**config.mk**
```make
export PLATFORM = asap7
export DESIGN_NAME = memory_turn_ctrl_flat
export DESIGN_NICKNAME = d
export VERILOG_FILES = /design/src/rtl/memory_turn_ctrl_if.sv /design/src/rtl/memory_turn_ctrl.sv /design/src/flat_wrapper.sv
export SDC_FILE = /design/constraint.sdc
export NUM_CORES = 1
export LEC_CHECK = 0
export BUFFER_PORTS_ARGS = -buffer_cell BUFx2_ASAP7_75t_R
export CORE_ASPECT_RATIO = 0.75
export CORE_MARGIN = 1
export CORE_UTILIZATION = 53
export CORNER = TC
export CTS_CLUSTER_DIAMETER = 25
export DETAILED_ROUTE_END_ITERATION = 8
export GPL_TIMING_DRIVEN = 0
export PLACE_DENSITY = 0.8
export SYNTH_ARGS = -nofsm -noshare
export SYNTH_HDL_FRONTEND = slang
export SYNTH_SLANG_ARGS = --single-unit
```
**constraint.sdc**
```tcl
# times in ps, capacitances in fF
create_clock -name clk -period 382 [get_ports clk]
set_clock_uncertainty 15 [all_clocks]
set_input_delay 19.1 -clock clk [delete_from_list [all_inputs] [get_ports clk]]
set_output_delay 19.1 -clock clk [all_outputs]
set_load 0.5 [all_outputs]
```
**src/rtl/memory_turn_ctrl_if.sv**
```systemverilog
// Pick/select bus between the cursor logic, the turn controller and the
// card-pair bank. The controller takes the master side: it receives confirm
// pulses and issues select/unselect strobes. The slave side is the
// input/cursor logic and card bank, or a testbench.
interface memory_turn_ctrl_if #(
  parameter int POS_W = 4
) ();
  logic             confirm;
  logic [POS_W-1:0] cursor_pos;
  logic             new_game;
  logic [POS_W-1:0] select_pos;
  logic             select_valid;
  logic             unselect_all;

  modport master (
    input  confirm, cursor_pos, new_game,
    output select_pos, select_valid, unselect_all
  );

  modport slave (
    output confirm, cursor_pos, new_game,
    input  select_pos, select_valid, unselect_all
  );
endinterface

```
**src/rtl/memory_turn_ctrl.sv**
```systemverilog
// Turn controller for the memory-card game. It accepts two picks, compares
// their pair ids, and then either records the match or shows the mismatch for
// SHOW_CYCLES cycles before hiding it. It also tracks matched cards, the move
// count and the win condition.
// Optional feature: define MEM_MOVE_LIMIT_EN to end the game in LOST once
// MAX_MOVES second picks have been made.
module memory_turn_ctrl #(
  parameter int NUM_CARDS   = 16,
  parameter int POS_W       = 4,
  parameter int PAIR_W      = 3,
  parameter int SHOW_CYCLES = 50_000_000,
  parameter int MAX_MOVES   = 32
) (
  input  logic                        clk,
  input  logic                        reset,
  memory_turn_ctrl_if.master          bus,
  input  logic [NUM_CARDS*PAIR_W-1:0] pair_table,
  output logic [NUM_CARDS-1:0]        matched_mask,
  output logic [POS_W-1:0]            pairs_found,
  output logic [7:0]                  moves,
  output logic                        busy,
  output logic                        game_won,
  output logic                        game_lost
);

  localparam int CNT_W = (SHOW_CYCLES > 1) ? $clog2(SHOW_CYCLES) : 1;

  typedef enum logic [2:0] {
    ST_FIRST, ST_SECOND, ST_COMPARE, ST_SHOW, ST_CLEAR, ST_WON, ST_LOST
  } state_t;

  state_t               r_state, w_state_nxt;
  logic [POS_W-1:0]     r_pos_a, w_pos_a_nxt;
  logic [POS_W-1:0]     r_pos_b, w_pos_b_nxt;
  logic [POS_W-1:0]     r_select_pos, w_select_pos_nxt;
  logic                 r_select_valid, w_select_valid_nxt;
  logic                 r_unselect_all, w_unselect_all_nxt;
  logic [NUM_CARDS-1:0] r_matched_mask, w_matched_mask_nxt;
  logic [POS_W-1:0]     r_pairs_found, w_pairs_found_nxt;
  logic [7:0]           r_moves, w_moves_nxt;
  logic [CNT_W-1:0]     r_cnt, w_cnt_nxt;

  logic                 w_pos_matched;
  logic                 w_pick_ok;
  logic                 w_limit_hit;
  logic [PAIR_W-1:0]    w_pair_a;
  logic [PAIR_W-1:0]    w_pair_b;

  // Pick qualification: the cursor must be on the board and its card not yet matched.
  always_comb begin
    w_pos_matched = 1'b0;
    // Loop compare instead of a direct index, so a cursor beyond NUM_CARDS
    // never indexes past the end of the mask.
    for (int i = 0; i < NUM_CARDS; i++) begin
      if (32'(bus.cursor_pos) == i) w_pos_matched = r_matched_mask[i];
    end
    w_pick_ok = bus.confirm && (32'(bus.cursor_pos) < NUM_CARDS) && !w_pos_matched;
  end

  assign w_pair_a = pair_table[32'(r_pos_a)*PAIR_W +: PAIR_W];
  assign w_pair_b = pair_table[32'(r_pos_b)*PAIR_W +: PAIR_W];

`ifdef MEM_MOVE_LIMIT_EN
  // moves is frozen from the second pick until the turn resolves, so the limit
  // can be evaluated directly in COMPARE and CLEAR.
  assign w_limit_hit = (32'(r_moves) >= MAX_MOVES);
  assign game_lost   = (r_state == ST_LOST);
`else
  assign w_limit_hit = 1'b0;
  assign game_lost   = 1'b0;
`endif

  // Next-state and next-datapath logic for the turn sequence. new_game overrides everything.
  always_comb begin
    // NOTE: every signal gets a default before the case, so no path leaves
    // one unassigned and no latch is inferred.
    w_state_nxt        = r_state;
    w_pos_a_nxt        = r_pos_a;
    w_pos_b_nxt        = r_pos_b;
    w_select_pos_nxt   = r_select_pos;
    w_select_valid_nxt = 1'b0;
    w_unselect_all_nxt = 1'b0;
    w_matched_mask_nxt = r_matched_mask;
    w_pairs_found_nxt  = r_pairs_found;
    w_moves_nxt        = r_moves;
    w_cnt_nxt          = r_cnt;

    if (bus.new_game) begin
      w_state_nxt        = ST_FIRST;
      w_matched_mask_nxt = '0;
      w_pairs_found_nxt  = '0;
      w_moves_nxt        = '0;
      w_cnt_nxt          = '0;
      w_unselect_all_nxt = 1'b1;
    end else begin
      unique case (r_state)
        ST_FIRST: begin
          if (w_pick_ok) begin
            w_pos_a_nxt        = bus.cursor_pos;
            w_select_pos_nxt   = bus.cursor_pos;
            w_select_valid_nxt = 1'b1;
            w_state_nxt        = ST_SECOND;
          end
        end
        ST_SECOND: begin
          if (w_pick_ok && (bus.cursor_pos != r_pos_a)) begin
            w_pos_b_nxt        = bus.cursor_pos;
            w_select_pos_nxt   = bus.cursor_pos;
            w_select_valid_nxt = 1'b1;
            w_moves_nxt        = (r_moves == 8'hFF) ? r_moves : r_moves + 8'd1;
            w_state_nxt        = ST_COMPARE;
          end
        end
        ST_COMPARE: begin
          if (w_pair_a == w_pair_b) begin
            w_matched_mask_nxt[r_pos_a] = 1'b1;
            w_matched_mask_nxt[r_pos_b] = 1'b1;
            w_pairs_found_nxt           = r_pairs_found + 1'b1;
            if (w_pairs_found_nxt == POS_W'(NUM_CARDS / 2)) w_state_nxt = ST_WON;
            else if (w_limit_hit)                           w_state_nxt = ST_LOST;
            else                                            w_state_nxt = ST_FIRST;
          end else begin
            w_cnt_nxt   = CNT_W'(SHOW_CYCLES - 1);
            w_state_nxt = ST_SHOW;
          end
        end
        ST_SHOW: begin
          if (r_cnt == '0) begin
            w_state_nxt        = ST_CLEAR;
            w_unselect_all_nxt = 1'b1;
          end else begin
            w_cnt_nxt = r_cnt - 1'b1;
          end
        end
        ST_CLEAR: w_state_nxt = w_limit_hit ? ST_LOST : ST_FIRST;
        ST_WON:   w_state_nxt = ST_WON;
        ST_LOST:  w_state_nxt = ST_LOST;
        default:  w_state_nxt = ST_FIRST;
      endcase
    end
  end

  // State and datapath registers; reset clears everything, including the strobes.
  always_ff @(posedge clk) begin
    // NOTE: sequential state uses non-blocking assignments, so every register
    // samples pre-edge values regardless of statement order.
    if (reset) begin
      r_state        <= ST_FIRST;
      r_pos_a        <= '0;
      r_pos_b        <= '0;
      r_select_pos   <= '0;
      r_select_valid <= 1'b0;
      r_unselect_all <= 1'b0;
      r_matched_mask <= '0;
      r_pairs_found  <= '0;
      r_moves        <= '0;
      r_cnt          <= '0;
    end else begin
      r_state        <= w_state_nxt;
      r_pos_a        <= w_pos_a_nxt;
      r_pos_b        <= w_pos_b_nxt;
      r_select_pos   <= w_select_pos_nxt;
      r_select_valid <= w_select_valid_nxt;
      r_unselect_all <= w_unselect_all_nxt;
      r_matched_mask <= w_matched_mask_nxt;
      r_pairs_found  <= w_pairs_found_nxt;
      r_moves        <= w_moves_nxt;
      r_cnt          <= w_cnt_nxt;
    end
  end

  assign bus.select_pos   = r_select_pos;
  assign bus.select_valid = r_select_valid;
  assign bus.unselect_all = r_unselect_all;
  assign matched_mask     = r_matched_mask;
  assign pairs_found      = r_pairs_found;
  assign moves            = r_moves;
  assign busy             = (r_state == ST_COMPARE) || (r_state == ST_SHOW) || (r_state == ST_CLEAR);
  assign game_won         = (r_state == ST_WON);

endmodule

```
**src/flat_wrapper.sv**
```systemverilog
// flat-port wrapper written by rule: the top's interface ports become plain ports
module memory_turn_ctrl_flat 
#(
  parameter int NUM_CARDS   = 16,
  parameter int POS_W       = 4,
  parameter int PAIR_W      = 3,
  parameter int SHOW_CYCLES = 50_000_000,
  parameter int MAX_MOVES   = 32
)
  (clk, reset, pair_table, matched_mask, pairs_found, moves, busy, game_won, game_lost, bus_confirm, bus_cursor_pos, bus_new_game, bus_select_pos, bus_select_valid, bus_unselect_all);
  memory_turn_ctrl_if #(.POS_W(POS_W)) bus_i ();
  input  logic clk;
  input  logic reset;
  input  logic [NUM_CARDS*PAIR_W-1:0] pair_table;
  output logic [NUM_CARDS-1:0] matched_mask;
  output logic [POS_W-1:0] pairs_found;
  output logic [7:0] moves;
  output logic busy;
  output logic game_won;
  output logic game_lost;
  input wire logic [$bits(bus_i.confirm)-1:0] bus_confirm;
  input wire logic [$bits(bus_i.cursor_pos)-1:0] bus_cursor_pos;
  input wire logic [$bits(bus_i.new_game)-1:0] bus_new_game;
  output wire logic [$bits(bus_i.select_pos)-1:0] bus_select_pos;
  output wire logic [$bits(bus_i.select_valid)-1:0] bus_select_valid;
  output wire logic [$bits(bus_i.unselect_all)-1:0] bus_unselect_all;
  assign bus_i.confirm = bus_confirm;
  assign bus_i.cursor_pos = bus_cursor_pos;
  assign bus_i.new_game = bus_new_game;
  assign bus_select_pos = bus_i.select_pos;
  assign bus_select_valid = bus_i.select_valid;
  assign bus_unselect_all = bus_i.unselect_all;
  memory_turn_ctrl #(.NUM_CARDS(NUM_CARDS), .POS_W(POS_W), .PAIR_W(PAIR_W), .SHOW_CYCLES(SHOW_CYCLES), .MAX_MOVES(MAX_MOVES)) u_core (.clk(clk), .reset(reset), .bus(bus_i), .pair_table(pair_table), .matched_mask(matched_mask), .pairs_found(pairs_found), .moves(moves), .busy(busy), .game_won(game_won), .game_lost(game_lost));
endmodule
```
==> key figures, run 1 <==
Floorplanning
  • Core region area: 142.4 sq um
  • Die Area: 198.1 sq um
  • Initial Util: 0.5412
  • Die height: 12.44 um
  • Ports: 93
  • Die span in x: 15.92 um
  • Rows: 38

Drt
  • M3 WL: 901 um
  • DRC viols: 0
  • Routed length on M2: 728 um
  • Pre-Repair DR Iteration Count: 4
  • Avg WL per Cell: 2.204 um
  • 1st-iter DRT viols: 233
  • Vias post-DR: 6782
  • Post-route ant nets: 0
  • Max layer used: M5
  • Total wire length: 1933 um
  • Vias/cell: 7.733
  • M4 wire len: 265 um

Setup path
  • CP Data Required Time: 420 ps
  • CP Data Arrival Time: 438 ps
  • CP peak stage delay: 81 ps
  • WP buf/inv: 2
  • CP delay by family, top: compound AO/OA/AOI/OAI gates
  • Setup CP Type: flip-flop to flip-flop
  • Worst path slowest cell: DFFHQNx2
  • Reg-to-reg startpoint: u_core.r_pos_b[1]
  • Crit path launch: u_core.r_pos_b[1]
  • Top cell by count, worst path: BUFx6f
  • Crit-path max FO: 7
  • Crit end category: flip-flop
  • Critical-path cell list: BUFx6f -> NAND2x1 -> OA211x2 -> OA33x2 -> AND2x4 -> XOR2x2 -> OR4x2 -> BUFx6f -> OA21x2 -> NOR2x2
  • Startpoint class of the critical path: flip-flop

Placed design
  • Hpwl dp: 1421 um
  • RD Place Congestion: 0.5823
  • Port Buffer Count: 89

Global route
  • Vias in the first global route: 6142
  • Global-route wire length before repair: 3019 um
  • GRT Total Usage: 0.1181
  • Grt ovf: 0
  • Largest net degree at the start of global routing: 14

Clocking
  • Num CTS Buffers: 9
  • Clock slew at reported path FFs: 25 ps
  • Clock Sink Count: 71
  • Worst-Skew Late Latency: 65 ps
  • H-tree depth: 3
  • Clock Tree Root: BUFx4
  • Maximum clock path buffer count: 2
  • CTS tree: built

Power and ir drop
  • Lkg Pwr: 0.09357 uW
  • Power Total: 526.1 uW
  • Worst vdd ir: 2053 uV
  • Pwr dens: 5735 nW/um^2

Final layout
  • Layout area overhead: 19.04%
  • Fin util: 0.6442
  • Layout fillers: 719
  • Fraction of layout cells with a size suffix above 1: 0.4782
  • Most frequent cells in the layout: 125 x BUFx2, 97 x INVx1, 80 x NAND2x1
  • Final nets: 852
  • Most common cell after layout, fill and taps aside: BUFx2
  • Antenna fix cells: 0

Logic synthesis
  • Cell area after synthesis: 77.06 sq um
  • Synthesized area per cell: 0.1162 sq um
  • Syn nets: 719
  • Distinct cells, synth: 42
  • Number of synthesis warnings: 1
  • Synthesized instance count: 663
  • Seq cells post-synth: 71
  • Seq/Total Area, Yosys: 0.2687

STA
  • Final Max Slew Viols: 0
  • Final setup vio count: 23
  • Setup TNS: -245.8 ps
  • Max Freq: 2499 MHz
  • Final min period: 400.2 ps
  • Tcrit/Tclk final: 1.048
  • Final Hold Viols: 0
  • Slew margin rel.: 0.7510
  • Worst-margin pin slew: 79.67 ps
  • RSZ-0062 raised after global routing: true
  • Post-route worst setup slack: -18.22 ps

Hold path
  • Hold/Removal Path Class: input port to flip-flop
  • Launch point of the worst hold path: reset

Run status
  • Failing checks: negative setup slack
  • Status: finished, violations left

Flow run
  • Max cap viols: 0
[worst register-to-register path: stages (launching register included)]
cell	delay (ps)
DFFHQNx2	81
BUFx6f	31
NAND2x1	11
OA211x2	35
OA33x2	41
AND2x4	22
XOR2x2	29
OR4x2	60
BUFx6f	29
OA21x2	28
NOR2x2	10
[logic make-up (layout without fill, tap and decap cells)]
family / Yosys count / in the layout / synth area share
simple gates: 232 / 232 / 0.2759
compound gates: 191 / 191 / 0.3037
buf+inv: 153 / 291 / 0.1196
flops: 71 / 71 / 0.2687
xor+xnor: 15 / 15 / 0.03160
other cells: 1 / 1 / 0.0005676
[state kept, by name, summed over array words and instances (netlist names)]
| register | flops |
|---|---|
| u_core.r_cnt | 26 |
| u_core.matched_mask | 16 |
| u_core.moves | 8 |
| u_core.bus.select_pos | 4 |
| u_core.pairs_found | 4 |
| u_core.r_pos_a | 4 |
| u_core.r_pos_b | 4 |
| u_core.r_state | 3 |
| u_core.bus.select_valid | 1 |
| u_core.bus.unselect_all | 1 |
[Yosys cell counts, drive strengths merged]
master	instances	share of area
AND2	28	0.032
AND3	35	0.041
AND4	16	0.021
AND5	5	0.0076
AO21	18	0.021
AO22	1	0.0017
AO31	3	0.0091
AO32	6	0.0091
AOI21	16	0.024
AOI211	10	0.023
AOI221	3	0.0079
BUF	54	0.063
DFFHQN	71	0.27
INV	99	0.057
NAND2	81	0.093
NAND3	1	0.0021
NOR2	27	0.031
OA21	34	0.045
OA211	70	0.11
OA31	3	0.0085
OA33	21	0.040
OAI21	6	0.0091
OR2	5	0.0057
OR3	20	0.023
OR4	11	0.015
OR5	3	0.0045
TIELO	1	0.00057
XNOR2	11	0.023
XOR2	4	0.0085
[power breakdown]
group          leakage (uW)  internal (uW)  total [uW]  switching, uW
combinational        0.0754           68.5         135           66.1
sequential           0.0157            223         225           2.22
clock               0.00238           77.8         166           88.3
[through the flow]
stage | instance area, sq um | setup slack (ps) | cells | hold WS (ps)
4_1_cts | 91.02 | -15.21 | 872 | 2.400
6_report | 91.72 | -18.22 | 877 | 5.155
2_1_floorplan | 77.26 | 0.8645 | 663 | 1.510
5_1_grt | 91.72 | -25.40 | 877 | 3.422
3_5_place_dp | 85.96 | -37.67 | 828 | 27.04
3_3_place_gp | 85.96 | -34.63 | 828 | 26.61
[layout make-up]
| class | count | area (sq um) | share of cell area |
|---|---|---|---|
| plain buffers | 53 | 5.380 | 0.05866 |
| clock buffers | 11 | 1.429 | 0.01558 |
| clock inverters | 5 | 0.6561 | 0.007153 |
| inverters | 99 | 4.359 | 0.04753 |
| multi-input cells | 438 | 47.43 | 0.5171 |
| flip-flops and latches | 71 | 20.75 | 0.2262 |
| well taps | 76 | 2.216 | 0.02416 |
| tie cells | 1 | 0.04374 | 0.0004769 |
| repair buffers | 123 | 9.462 | 0.1032 |
[worst paths after layout]
| kind | endpoint | slack [ps] | depth (start not counted) |
|---|---|---|---|
| setup / recovery | u_core.matched_mask[3] | -18 | 10 |
| hold / removal | u_core.bus.select_valid | 5 | 5 |
| setup reg to reg | u_core.matched_mask[3] | -18 | 10 |
| hold reg to reg | u_core.moves[6] | 45 | 1 |
[per-layer routing]
metal  vias up  GRT usage
M2        3596     0.2888
M4          57    0.04073
M6           0          0
M5           0    0.01553
M3         535     0.2300
M7           -          0
M1        2594          -
[timing repair]
| action | CTS | global route |
|---|---|---|
| cloned | 4 | 1 |
| hold endpoints to repair | 15 | 0 |
| setup buffers | 12 | 5 |
| endpoints found under the setup margin | 44 | 44 |
| hold buffers | 12 | 0 |
| pin swaps | 8 | 3 |
| gates resized for setup | 27 | 10 |
(Power assumes the default switching activity.)
==> run 2, diff against run 1 <==
ABC_AREA = 1   (was default)
==> key figures, run 2 <==
Run status
  • Status: finished, violations left (unchanged)
  • Failing checks: negative setup slack (unchanged)

Logic synthesis
  • Post-synth ARST share: 0 (unchanged)
  • Area leader, netlist: DFFHQNx1 (unchanged)
  • Share of the synthesized area in the top cell type: 0.2699 (was 0.2687)
  • Cell area after synthesis: 76.71 sq um (was 77.06 sq um)
  • Simple-gate share of the synthesized area: 0.2517 (was 0.2759)
  • Main flop type after synthesis: DFFHQNx1 (unchanged)
  • Seq cells post-synth: 71 (unchanged)
  • Synthesized instance count: 627 (was 663)
  • Synthesized area per cell: 0.1223 sq um (was 0.1162 sq um)
  • Synth cell count leaders: 79 x INVx1, 71 x DFFHQNx1, 68 x NAND2x1 (was 97 x INVx1, 80 x NAND2x1, 71 x DFFHQNx1)
  • Most common cell in the netlist: INVx1 (unchanged)
  • Top area cells in the synthesized netlist: DFFHQNx1 27%, AOI21x1 8.7%, NAND2x1 7.8% (was DFFHQNx1 27%, OA211x2 11%, NAND2x1 9.1%)
  • Number of synthesis warnings: 1 (unchanged)
  • Adder-Cell Fraction of Synth Area: 0 (unchanged)
  • Main combinational cell family by area after synthesis: compound AO/OA/AOI/OAI gates (unchanged)
  • Distinct cells, synth: 37 (was 42)
  • Seq/Total Area, Yosys: 0.2699 (was 0.2687)
  • XOR/XNOR share of the synthesized area: 0.04182 (was 0.03160)
  • Syn nets: 683 (was 719)
  • Compound-Gate Fraction of Synth Area: 0.3437 (was 0.3037)

Clocking
  • Maximum clock path buffer count: 2 (unchanged)
  • Num CTS Buffers: 9 (unchanged)
  • H-tree depth: 3 (unchanged)
  • Clock Tree Root: BUFx4 (unchanged)
  • Clock slew at reported path FFs: 27 ps (was 25 ps)
  • CTS tree: built (unchanged)
  • Clock Sink Count: 71 (unchanged)
  • Worst-Skew Late Latency: 64 ps (was 65 ps)

Drt
  • M4 wire len: 230 um (was 265 um)
  • Total wire length: 1806 um (was 1933 um)
  • DRC viols: 0 (unchanged)
  • Pre-Repair DR Iteration Count: 4 (unchanged)
  • Post-route ant nets: 0 (unchanged)
  • Vias post-DR: 6376 (was 6782)
  • Avg WL per Cell: 2.064 um (was 2.204 um)
  • M3 WL: 801 um (was 901 um)
  • Vias/cell: 7.287 (was 7.733)
  • 1st-iter DRT viols: 97 (was 233)
  • Routed length on M2: 709 um (was 728 um)

STA
  • Final Hold Viols: 0 (unchanged)
  • Max Freq: 2420 MHz (was 2499 MHz)
  • Worst-margin pin slew: 108.7 ps (was 79.67 ps)
  • Post-route worst setup slack: -31.15 ps (was -18.22 ps)
  • Final Max Slew Viols: 0 (unchanged)
  • Slew margin rel.: 0.6604 (was 0.7510)
  • RSZ-0062 raised after global routing: true (unchanged)
  • Final setup vio count: 48 (was 23)
  • Tcrit/Tclk final: 1.082 (was 1.048)
  • Final min period: 413.2 ps (was 400.2 ps)
  • Setup TNS: -1118 ps (was -245.8 ps)

Power and ir drop
  • Combinational Power Share: 0.240 (was 0.256)
  • Clk network pwr share: 0.293 (was 0.316)
  • Worst vdd ir: 2272 uV (was 2053 uV)
  • Pint: 332.8 uW (was 369.4 uW)
  • Power Total: 484.5 uW (was 526.1 uW)
  • Pwr dens: 5071 nW/um^2 (was 5735 nW/um^2)
  • Sequential Power Share: 0.467 (was 0.428)
  • Sw power: 151.6 uW (was 156.6 uW)
  • Lkg Pwr: 0.09928 uW (was 0.09357 uW)
  • Switching Share: 0.3129 (was 0.2977)

Final layout
  • Fin cells: 875 (was 877)
  • Layout area overhead: 24.56% (was 19.04%)
  • Most common cell after layout, fill and taps aside: BUFx2 (unchanged)
  • Largest register FFs: 26 (unchanged)
  • Final Instance Area: 95.54 sq um (was 91.72 sq um)
  • Antenna fix cells: 0 (unchanged)
  • Most frequent cells in the layout: 120 x BUFx2, 77 x INVx1, 67 x DFFHQNx1 (was 125 x BUFx2, 97 x INVx1, 80 x NAND2x1)
  • Register bank with the most flops: u_core.r_cnt (unchanged)
  • Fraction of layout cells with a size suffix above 1: 0.4180 (was 0.4782)
  • Final nets: 850 (was 852)

Global route
  • Largest net degree at the start of global routing: 14 (unchanged)
  • Vias in the first global route: 6060 (was 6142)
  • GRT Total Usage: 0.1132 (was 0.1181)
  • Global-route wire length before repair: 2869 um (was 3019 um)
  • Grt ovf: 0 (unchanged)

Floorplanning
  • Ports: 93 (unchanged)
  • Rows: 38 (unchanged)
  • Die span in x: 15.89 um (was 15.92 um)
  • Initial Util: 0.5408 (was 0.5412)
  • Die Area: 197.3 sq um (was 198.1 sq um)
  • Die height: 12.42 um (was 12.44 um)
  • Core region area: 141.8 sq um (was 142.4 sq um)

Setup path
  • Setup CP Type: flip-flop to flip-flop (unchanged)
  • Crit-path max FO: 8 (was 7)
  • Crit end category: flip-flop (unchanged)
  • Worst reg2reg path depth: 13 (was 10)
  • Startpoint class of the critical path: flip-flop (unchanged)
  • CP Data Required Time: 423 ps (was 420 ps)
  • CP Data Arrival Time: 454 ps (was 438 ps)

Placed design
  • Port Buffer Count: 90 (was 89)
  • Placement-stage cell area: 85.79 sq um (was 85.96 sq um)
  • Placed Cells: 793 (was 828)
  • Hpwl dp: 1341 um (was 1421 um)
  • RD Place Congestion: 0.5818 (was 0.5823)

Hold path
  • Hold Path Depth: 5 (unchanged)
  • Hold/Removal Path Class: input port to flip-flop (unchanged)

Flow run
  • Max cap viols: 0 (unchanged)
[run 2: cell count changes after synthesis, sizes merged, moves of 23 or more]
cell / change
OA211: -70
AO22: +47
AOI21: +41
AO21: +35
OAI21: +32
BUF: -25
NOR2: +23
[run 2: what timing repair did]
action                                  in CTS  in global routing
resized for setup                           53                  3
hold buffers                                14                  1
gates cloned                                 6                  0
pin swaps                                   51                 15
endpoints found under the hold margin       16                  1
endpoints found under the setup margin      48                 49
setup buffers                               38                  8
[run 2: area by class of cell]
cell class	count	area (sq um)
clock buffers	10	0.9914
well taps	76	2.216
fillers	693	46.29
flip-flops and latches	71	20.76
plain buffers	28	3.295
tie cells	1	0.04374
inverters	85	4.010
multi-input cells	441	50.77
repair buffers	157	12.90
clock inverters	6	0.5540
[run 2: power groups by stage]
| stage | clock network, uW | logic, uW | registers, uW |
|---|---|---|---|
| global route | 149 | 121 | 226 |
| global placement | 0 | 98.1 | 236 |
| CTS | 143 | 113 | 226 |
| finish | 142 | 116 | 226 |
| detailed placement | 0 | 99.2 | 236 |
| floorplan | 0 | 77.0 | 236 |
[run 2: worst paths after layout]
kind,from,end,slack [ps]
setup reg to reg,u_core.r_pos_a[1],u_core.pairs_found[2],-31
hold reg to reg,u_core.matched_mask[15],u_core.matched_mask[15],38
hold / removal,bus_cursor_pos[3],u_core.bus.select_pos[3],3
setup / recovery,u_core.r_pos_a[1],u_core.pairs_found[2],-31
[run 2: through the flow]
step	util	hold slack (ps)	setup WS, ps
global placement	0.6049	37.08	-49.16
floorplan	-	12.19	-15.23
finish	0.6736	2.837	-31.15
detailed placement	0.6049	37.63	-50.33
CTS	0.6675	0.1188	-24.69
global route	0.6736	1.729	-39.33
[run 2: cell families after synthesis]
group | after synthesis
AO/OA/AOI/OAI | 234
XOR/XNOR | 20
buffers and inverters | 114
flip-flops | 71
other | 1
AND/OR/NAND/NOR | 187
[run 2: routing by layer]
layer / vias to the layer above / share of wire / global-route usage
M7: - / 0 / 0
M6: 0 / 0 / 0
M5: 0 / 0.035 / 0.02286
M4: 78 / 0.13 / 0.03728
M3: 475 / 0.44 / 0.2124
M2: 3385 / 0.39 / 0.2813
M1: 2438 / - / -
[run 2: critical path, cell delays in order, from the launching register on]
cell and delay, ps:
DFFHQNx2 85, INVx3 18, NOR2x2 19, BUFx6f 27
AO22x2 29, OAI21x1 12, AND4x1 34, XNOR2x2 42
BUFx3 22, AND3x4 29, INVx4 13, BUFx6f 21
OA21x2 24, NOR3x1 11
==> run 3, diff against run 2 <==
REMOVE_ABC_BUFFERS = 1   (was default)
==> key figures, run 3 (synthesized netlist as in run 2, its figures left out) <==
Global route
  • Global-route wire length before repair: 2796 um (was 2869 um)
  • Grt ovf: 0 (unchanged)
  • Vias in the first global route: 5967 (was 6060)
  • Largest net degree at the start of global routing: 27 (was 14)
  • GRT Total Usage: 0.1094 (was 0.1132)

Setup path
  • Crit path launch: u_core.r_pos_b[1] (was u_core.r_pos_a[1])
  • CP Data Required Time: 416 ps (was 423 ps)
  • CP Data Arrival Time: 429 ps (was 454 ps)
  • Crit-path max FO: 7 (was 8)
  • Reg-to-reg startpoint: u_core.r_pos_b[1] (was u_core.r_pos_a[1])
  • Crit end category: flip-flop (unchanged)
  • Startpoint class of the critical path: flip-flop (unchanged)
  • Setup CP Type: flip-flop to flip-flop (unchanged)

STA
  • Worst-margin pin slew: 95.16 ps (was 108.7 ps)
  • RSZ-0062 raised after global routing: true (unchanged)
  • Final min period: 394.7 ps (was 413.2 ps)
  • Tcrit/Tclk final: 1.033 (was 1.082)
  • Final Max Slew Viols: 0 (unchanged)
  • Max Freq: 2533 MHz (was 2420 MHz)
  • Slew margin rel.: 0.7026 (was 0.6604)
  • Final setup vio count: 39 (was 48)
  • Post-route worst setup slack: -12.73 ps (was -31.15 ps)
  • Final Hold Viols: 0 (unchanged)
  • Hold slack: 3.295 ps (was 2.837 ps)

Clocking
  • Clock slew at reported path FFs: 24 ps (was 27 ps)
  • Clock Tree Root: BUFx4 (unchanged)
  • H-tree depth: 3 (unchanged)
  • Clock Sink Count: 71 (unchanged)
  • CTS tree: built (unchanged)
  • Worst-Skew Late Latency: 64 ps (about the same)
  • Num CTS Buffers: 9 (unchanged)
  • Maximum clock path buffer count: 2 (unchanged)

Run status
  • Status: finished, violations left (unchanged)
  • Failing checks: negative setup slack (unchanged)

Final layout
  • Register bank with the most flops: u_core.r_cnt (unchanged)
  • Final nets: 843 (was 850)
  • Largest register FFs: 26 (unchanged)
  • Layout fillers: 633 (was 693)
  • Antenna fix cells: 0 (unchanged)
  • Seq. cell area: 20.76 sq um (unchanged)
  • Fraction of layout cells with a size suffix above 1: 0.3927 (was 0.4180)
  • Area of the multi-input gates: 50.18 sq um (was 50.77 sq um)
  • Most frequent cells in the layout: 106 x BUFx2, 74 x INVx1, 67 x DFFHQNx1 (was 120 x BUFx2, 77 x INVx1, 67 x DFFHQNx1)
  • Layout area overhead: 22.07% (was 24.56%)
  • Final Instance Area: 93.63 sq um (was 95.54 sq um)
  • Most common cell after layout, fill and taps aside: BUFx2 (unchanged)

Hold path
  • Launch point of the worst hold path: bus_cursor_pos[2] (was bus_cursor_pos[3])
  • Hold/Removal Path Class: input port to flip-flop (unchanged)

Power and ir drop
  • Power Total: 478.3 uW (was 484.5 uW)
  • Clk network pwr share: 0.286 (was 0.293)
  • Pwr dens: 5108 nW/um^2 (was 5071 nW/um^2)
  • Combinational Power Share: 0.241 (was 0.240)
  • Switching Share: 0.3032 (was 0.3129)
  • Pint: 333.2 uW (was 332.8 uW)
  • Sequential Power Share: 0.473 (was 0.467)
  • Sw power: 145.0 uW (was 151.6 uW)
  • Worst vdd ir: 2251 uV (was 2272 uV)
  • Lkg Pwr: 0.09474 uW (was 0.09928 uW)

Placed design
  • Setup WS pre-CTS: -124.2 ps (was -50.33 ps)
  • RD Place Congestion: 0.5833 (was 0.5818)
  • Hpwl dp: 1201 um (was 1341 um)
  • Port Buffer Count: 91 (was 90)
  • Placement-stage cell area: 83.00 sq um (was 85.79 sq um)

Drt
  • Avg WL per Cell: 2.070 um (was 2.064 um)
  • 1st-iter DRT viols: 107 (was 97)
  • Vias post-DR: 6311 (was 6376)
  • Total wire length: 1797 um (was 1806 um)
  • DRC viols: 0 (unchanged)
  • Pre-Repair DR Iteration Count: 4 (unchanged)
  • Post-route ant nets: 0 (unchanged)
  • Vias/cell: 7.271 (was 7.287)

Floorplanning
  • Die span in x: 15.89 um (unchanged)
  • Die height: 12.42 um (unchanged)
  • Rows: 38 (unchanged)
  • Core region area: 141.8 sq um (unchanged)
  • Initial Util: 0.5408 (unchanged)
  • Ports: 93 (unchanged)
  • Die Area: 197.3 sq um (unchanged)

Flow run
  • Max cap viols: 0 (unchanged)
## run 3: cell types whose count changed in the layout (fill, tap and decap cells not counted), sizes merged
| cell | previous run | this run |
|---|---|---|
| INV | 91 | 93 |
| BUF | 195 | 182 |
| NOR2 | 50 | 54 |
## run 3: final timing paths
check,to,slack (ps),cells after the start
max,u_core.r_cnt[21],-13,13
max reg2reg,u_core.r_cnt[21],-13,13
min reg2reg,u_core.matched_mask[2],39,1
min,u_core.r_pos_a[2],3,3
## run 3: area by class of cell
cell class                      count  area share
Timing Repair Buffer              171      0.1562
Clock inverter                      5    0.004204
Sequential cell                    71      0.2217
Tap cell                           76     0.02367
Inverter                           85     0.04298
Tie cell                            1   0.0004671
Timing Repair inverter              3    0.002959
Multi-Input combinational cell    445      0.5360
Clock buffer                       11     0.01183
## run 3: worst max-delay path, cell delays in order, from the launching register on
cell and delay (ps):
DFFHQNx2 83, BUFx3 31, NOR2x2 20, AO22x2 27, OAI21x1 11, NAND2x1 20, NOR2x1 13, XOR2x2 37
NOR2x2 16, NAND2x2 16, AND2x6 28, NOR2x2 18, BUFx6f 26, AOI21x1 13
## run 3: routing by layer
metal | track usage | routed length (um)
M4 | 0.03384 | 246
M6 | 0 | 0
M2 | 0.2568 | 658
M7 | 0 | 0
M3 | 0.2152 | 829
M5 | 0.02756 | 64
## run 3: metrics by stage
| stage | cells | setup TNS [ps] | util |
|---|---|---|---|
| after floorplan | 598 | -1619 | - |
| after global placement | 765 | -4141 | 0.5806 |
| after detailed placement | 767 | -3716 | 0.5852 |
| after CTS | 852 | -78.15 | 0.6467 |
| after global routing | 868 | -711.6 | 0.6602 |
| final | 868 | -268.0 | 0.6602 |
## run 3: power by group through the flow
stage	Sequential, uW	Combinational [uW]	Clock [uW]
finish	226	115	137
floorplan	235	70.0	0
CTS	226	109	138
global route	226	119	144
detailed placement	236	94.1	0
global placement	236	91.9	0
## run 3: timing repair
item	in CTS	in global routing
hold buffers	14	0
gates resized for setup	27	20
pin swaps	22	22
cloned	4	4
endpoints found under the hold margin	16	0
setup buffers	51	12
setup endpoints to repair	49	46
